**config.mk**
```make
export PLATFORM = asap7
export DESIGN_NAME = mio_arbiter
export DESIGN_NICKNAME = d
export VERILOG_FILES = /design/src/rtl/mio_arbiter.sv
export SDC_FILE = /design/constraint.sdc
export NUM_CORES = 1
export LEC_CHECK = 0
export ABC_AREA = 0
export BUFFER_PORTS_ARGS = -buffer_cell BUFx2_ASAP7_75t_R
export CAP_MARGIN = 20
export CORE_UTILIZATION = 54
export CORNER = WC
export CTS_CLUSTER_DIAMETER = 10
export DETAILED_ROUTE_END_ITERATION = 16
export PLACE_DENSITY = 0.83
export SYNTH_ARGS = -nofsm -noshare
export SYNTH_HDL_FRONTEND = slang
export SYNTH_SLANG_ARGS = --single-unit
export TNS_END_PERCENT = 30
```
**constraint.sdc**
```tcl
# times in ps, capacitances in fF
create_clock -name clk -period 610 [get_ports clk]
set_clock_uncertainty 10 [all_clocks]
set_input_delay 122 -clock clk [delete_from_list [all_inputs] [get_ports clk]]
set_output_delay 122 -clock clk [all_outputs]
set_load 5 [all_outputs]
```
**src/rtl/mio_arbiter.sv**
```systemverilog
// Two-master round-robin arbiter sharing one memory/IO port between instruction
// fetch (port 0) and load/store/DMA (port 1), with a wait-state timeout.
module mio_arbiter #(
    parameter int AW      = 32,
    parameter int DW      = 32,
    parameter int TIMEOUT = 15
) (
    input  logic          clk,
    input  logic          reset,
    input  logic          req0,
    input  logic          req1,
    input  logic          we0,
    input  logic          we1,
    input  logic [AW-1:0] addr0,
    input  logic [AW-1:0] addr1,
    input  logic [DW-1:0] wdata0,
    input  logic [DW-1:0] wdata1,
    output logic          gnt0,
    output logic          gnt1,
    output logic          ack0,
    output logic          ack1,
    output logic [DW-1:0] rdata,
    output logic          err,
    output logic          mem_req,
    output logic          mem_w,
    output logic [AW-1:0] mem_addr,
    output logic [DW-1:0] mem_wdata,
    input  logic          MIO_ready,
    input  logic [DW-1:0] mem_rdata,
    output logic          busy
);

    localparam int            CW      = $clog2(TIMEOUT + 1);
    localparam logic [CW-1:0] CNT_MAX = CW'(TIMEOUT - 1);

    typedef enum logic [1:0] {
        S_IDLE,
        S_ACCESS,
        S_RESP
    } state_t;

    state_t        r_state;
    logic          r_owner;
    logic          r_last;
    logic [CW-1:0] r_cnt;
    logic          r_we;
    logic [AW-1:0] r_addr;
    logic [DW-1:0] r_wdata;
    logic [DW-1:0] r_rdata;
    logic          r_err;

    logic w_any;
    logic w_win1;
    logic w_access;
    logic w_resp;

    // On a tie the port that did not win last time gets the bus.
    assign w_any    = req0 | req1;
    assign w_win1   = req1 & (~req0 | ~r_last);
    assign w_access = (r_state == S_ACCESS);
    assign w_resp   = (r_state == S_RESP);

    always_ff @(posedge clk or negedge reset) begin
        if (!reset) begin
            r_state <= S_IDLE;
            r_owner <= 1'b0;
            r_last  <= 1'b1;
            r_cnt   <= '0;
            r_rdata <= '0;
            r_err   <= 1'b0;
        end else begin
            case (r_state)
                S_IDLE: begin
                    if (w_any) begin
                        r_owner <= w_win1;
                        r_last  <= w_win1;
                        r_cnt   <= '0;
                        r_state <= S_ACCESS;
                    end
                end
                S_ACCESS: begin
                    // A ready arriving on the last allowed cycle still counts as success.
                    if (MIO_ready) begin
                        r_rdata <= r_we ? '0 : mem_rdata;
                        r_err   <= 1'b0;
                        r_state <= S_RESP;
                    end else if (r_cnt == CNT_MAX) begin
                        r_rdata <= '0;
                        r_err   <= 1'b1;
                        r_state <= S_RESP;
                    end else begin
                        r_cnt <= r_cnt + CW'(1);
                    end
                end
                S_RESP: begin
                    r_state <= S_IDLE;
                end
                default: begin
                    r_state <= S_IDLE;
                end
            endcase
        end
    end

    // Request payload is captured only at the arbitration edge; outputs are gated by state.
    always_ff @(posedge clk) begin
        if (r_state == S_IDLE && w_any) begin
            r_we    <= w_win1 ? we1    : we0;
            r_addr  <= w_win1 ? addr1  : addr0;
            r_wdata <= w_win1 ? wdata1 : wdata0;
        end
    end

    assign mem_req   = w_access;
    assign mem_w     = w_access & r_we;
    assign mem_addr  = w_access ? r_addr  : '0;
    assign mem_wdata = w_access ? r_wdata : '0;

    assign gnt0  = (w_access | w_resp) & ~r_owner;
    assign gnt1  = (w_access | w_resp) &  r_owner;
    assign ack0  = w_resp & ~r_owner;
    assign ack1  = w_resp &  r_owner;
    assign rdata = r_rdata;
    assign err   = r_err;
    assign busy  = (r_state != S_IDLE);

endmodule
```
==> results.tsv <==
metric	value	unit
total grt overflow	0	
worst rel slew slack	16.8	%
Hold Path Class	primary input to flop	
fin crit period	589	ps
Gate Count Post-Synth	638	
DP Area	106	sq um
Max Clk Rate	1700	MHz
Worst Path Buf+Inv	2	
Clock transition at path regs	51	ps
global-route wire length before repair	3370	um
CP max stage delay	121	ps
Cell Area, Synth	86.0	sq um
CTS H-tree lvls	3	
drt pass-1 iters	5	
MaxCap Viol Count	0	
largest net degree at the start of global routing	67	
Clock Latency Late Sink	100	ps
Worst Path Class, Setup	flop to output port	
antenna-violating nets left	0	
unrepaired setup endpoints after global routing	false	
status	finished, final reports clean	
Final Net Count	1079	
Longest Clk Path Bufs	2	
proportion of layout cells with a drive suffix above 1	51.8	%
Compound-Gate Fraction of Synth Area	32.2	%
1st-iter DRT viols	188	
Initial Utilization	55.0	%
design area	110	sq um
GP Congestion	0.600	
CTS tree	built	
most common cell after layout, fill and taps aside	BUFx2	
Residual DRC	0	
post-synthesis xor/xnor area fraction	0.186	%
setup TNS	0	ps
Hold Worst Slack	37.2	ps
sequential share of the synthesized area	40.1	%
Total GRT Usage	12.1	%
critical-path cell list	NAND2x2 -> BUFx10 -> NOR2x1 -> BUFx2	
yosys warns	1	
P per Cell Area	9350	nW/um^2
Die Area	214	sq um
number of port buffers	270	
vias in the first global route	6912	
IO Count	271	
Die Y	14.6	um
CTS Sinks	106	
Detailed Place HPWL	1630	um
Vias/cell	7.02	
max-slew violations	0	
fin crit share	96.5	%
number of synthesized register bits	106	
core footprint	156	sq um
leakage power	1200	nW
drt wl/cell	2.11	um
Area growth syn-to-layout	27.3	%
final core occ	70.1	%
Peak VDD IR	2590	uV
critical path endpoint category	output port	
Antenna diodes	0	
via count	7080	
final hold vios	0	
Data arrival, critical path	457	ps
Root Driver	BUFx4	
Startpoint Class	flop	
largest family of logic cells by synthesized area	compound AO/OA/AOI/OAI gates	
die width	14.6	um
hold-fix buffers at CTS	0	
Num CTS Buffers	9	
most frequent cells in the layout	281 x BUFx2, 131 x AOI21x1, 70 x NOR2x1, 67 x AND2x2	
Slew @ Worst Pin	266	ps
Adder-Cell Fraction of Synth Area	0	%
final WL	2130	um
synth unique cells	29	
Simple-Gate Fraction of Synth Area	18.9	%
# setup viols final	0	
Crit Path Max Fanout	26	
Crit path max-delay family	flip-flops	
Worst EP required	478	ps
Worst R2R Setup Slack	126	ps
average size of a mapped cell	0.135	sq um
CP max-delay cell	DFFASRHQNx1	
# rows	46	
-- cell usage after synthesis, drive strengths merged --
| cell type | n | area (sq um) |
|---|---|---|
| AOI21 | 131 | 15.3 |
| NOR2 | 70 | 6.12 |
| XNOR2 | 1 | 0.160 |
| DFFASRHQN | 41 | 15.5 |
| AO221 | 2 | 0.292 |
| TIEHI | 1 | 0.0437 |
| OA21 | 3 | 0.306 |
| OA211 | 65 | 7.58 |
| BUF | 65 | 5.28 |
| AND2 | 67 | 5.86 |
| OR3 | 1 | 0.0875 |
| AOI22 | 1 | 0.146 |
| INV | 46 | 2.04 |
| DFFHQN | 65 | 19.0 |
| NAND2 | 3 | 0.379 |
| AND4 | 34 | 3.47 |
| AND3 | 1 | 0.0875 |
| AO22 | 1 | 0.131 |
| AO31 | 1 | 0.233 |
| OAI21 | 4 | 0.467 |
| OR2 | 1 | 0.0875 |
| AO21 | 33 | 3.30 |
| NOR3 | 1 | 0.160 |
-- per-stage QoR --
step           total power, mW  instances  setup WS [ps]
3_5_place_dp             0.936        992            122
4_1_cts                   1.02       1008           2.06
6_report                  1.02       1009           21.4
2_1_floorplan            0.816        678            156
5_1_grt                   1.06       1009           1.65
3_3_place_gp             0.927        992            129
-- power breakdown --
group | internal [mW] | switching (mW)
clock network | 0.0291 | 0.0617
logic | 0.228 | 0.372
registers | 0.285 | 0.0464
total | 0.542 | 0.480
-- sequential cells by signal, summed over array words and instances (netlist names) --
| name | count |
|---|---|
| r_addr | 32 |
| r_wdata | 32 |
| r_state | 2 |
| r_cnt | 4 |
| r_we | 1 |
| err | 1 |
| r_last | 1 |
| rdata | 32 |
| r_owner | 1 |
-- worst min-delay path: cells and delay by family --
kind                   cells  cell delay (ps)
AOI/OAI and AO/OA          2               30
buffers and inverters      1               24
-- cells by family (layout without fill, tap and decap cells) --
| logic type | Yosys count | in the layout |
|---|---|---|
| flops | 106 | 106 |
| buf+inv | 111 | 350 |
| compound gates | 241 | 241 |
| other cells | 1 | 41 |
| simple gates | 178 | 178 |
| xor+xnor | 1 | 1 |
-- routing by layer --
| metal | up-vias | global-route usage [%] | routed length, um |
|---|---|---|---|
| M7 | - | 0 | 0 |
| M6 | 0 | 0 | 0 |
| M5 | 0 | 5.29 | 155 |
| M4 | 160 | 5.27 | 301 |
| M3 | 590 | 23.4 | 996 |
| M2 | 3634 | 25.4 | 673 |
| M1 | 2696 | - | - |
-- area by class of cell --
cell class	count	area, sq um
fill	822	46.7
multi-input combinational	420	44.1
sequential	106	34.5
timing repair buffer	288	21.5
tap	92	2.68
inverter	46	2.07
clock inverter	7	1.88
tie	41	1.79
clock buffer	9	0.919
-- final timing paths --
| path | start | end | depth (start not counted) |
|---|---|---|---|
| max in group asynchronous | reset | rdata[23] | 2 |
| max reg2reg | r_state[1] | rdata[19] | 4 |
| min | addr0[19] | r_addr[19] | 3 |
| min in group asynchronous | reset | rdata[14] | 1 |
| min reg2reg | err | err | 1 |
| max | r_state[1] | mem_wdata[5] | 4 |
-- repair_timing --
item	CTS	global route
gates resized for setup	0	6
setup buffers	0	1
endpoints found under the setup margin	0	59
Note: power is estimated with default switching activity, not from simulation.
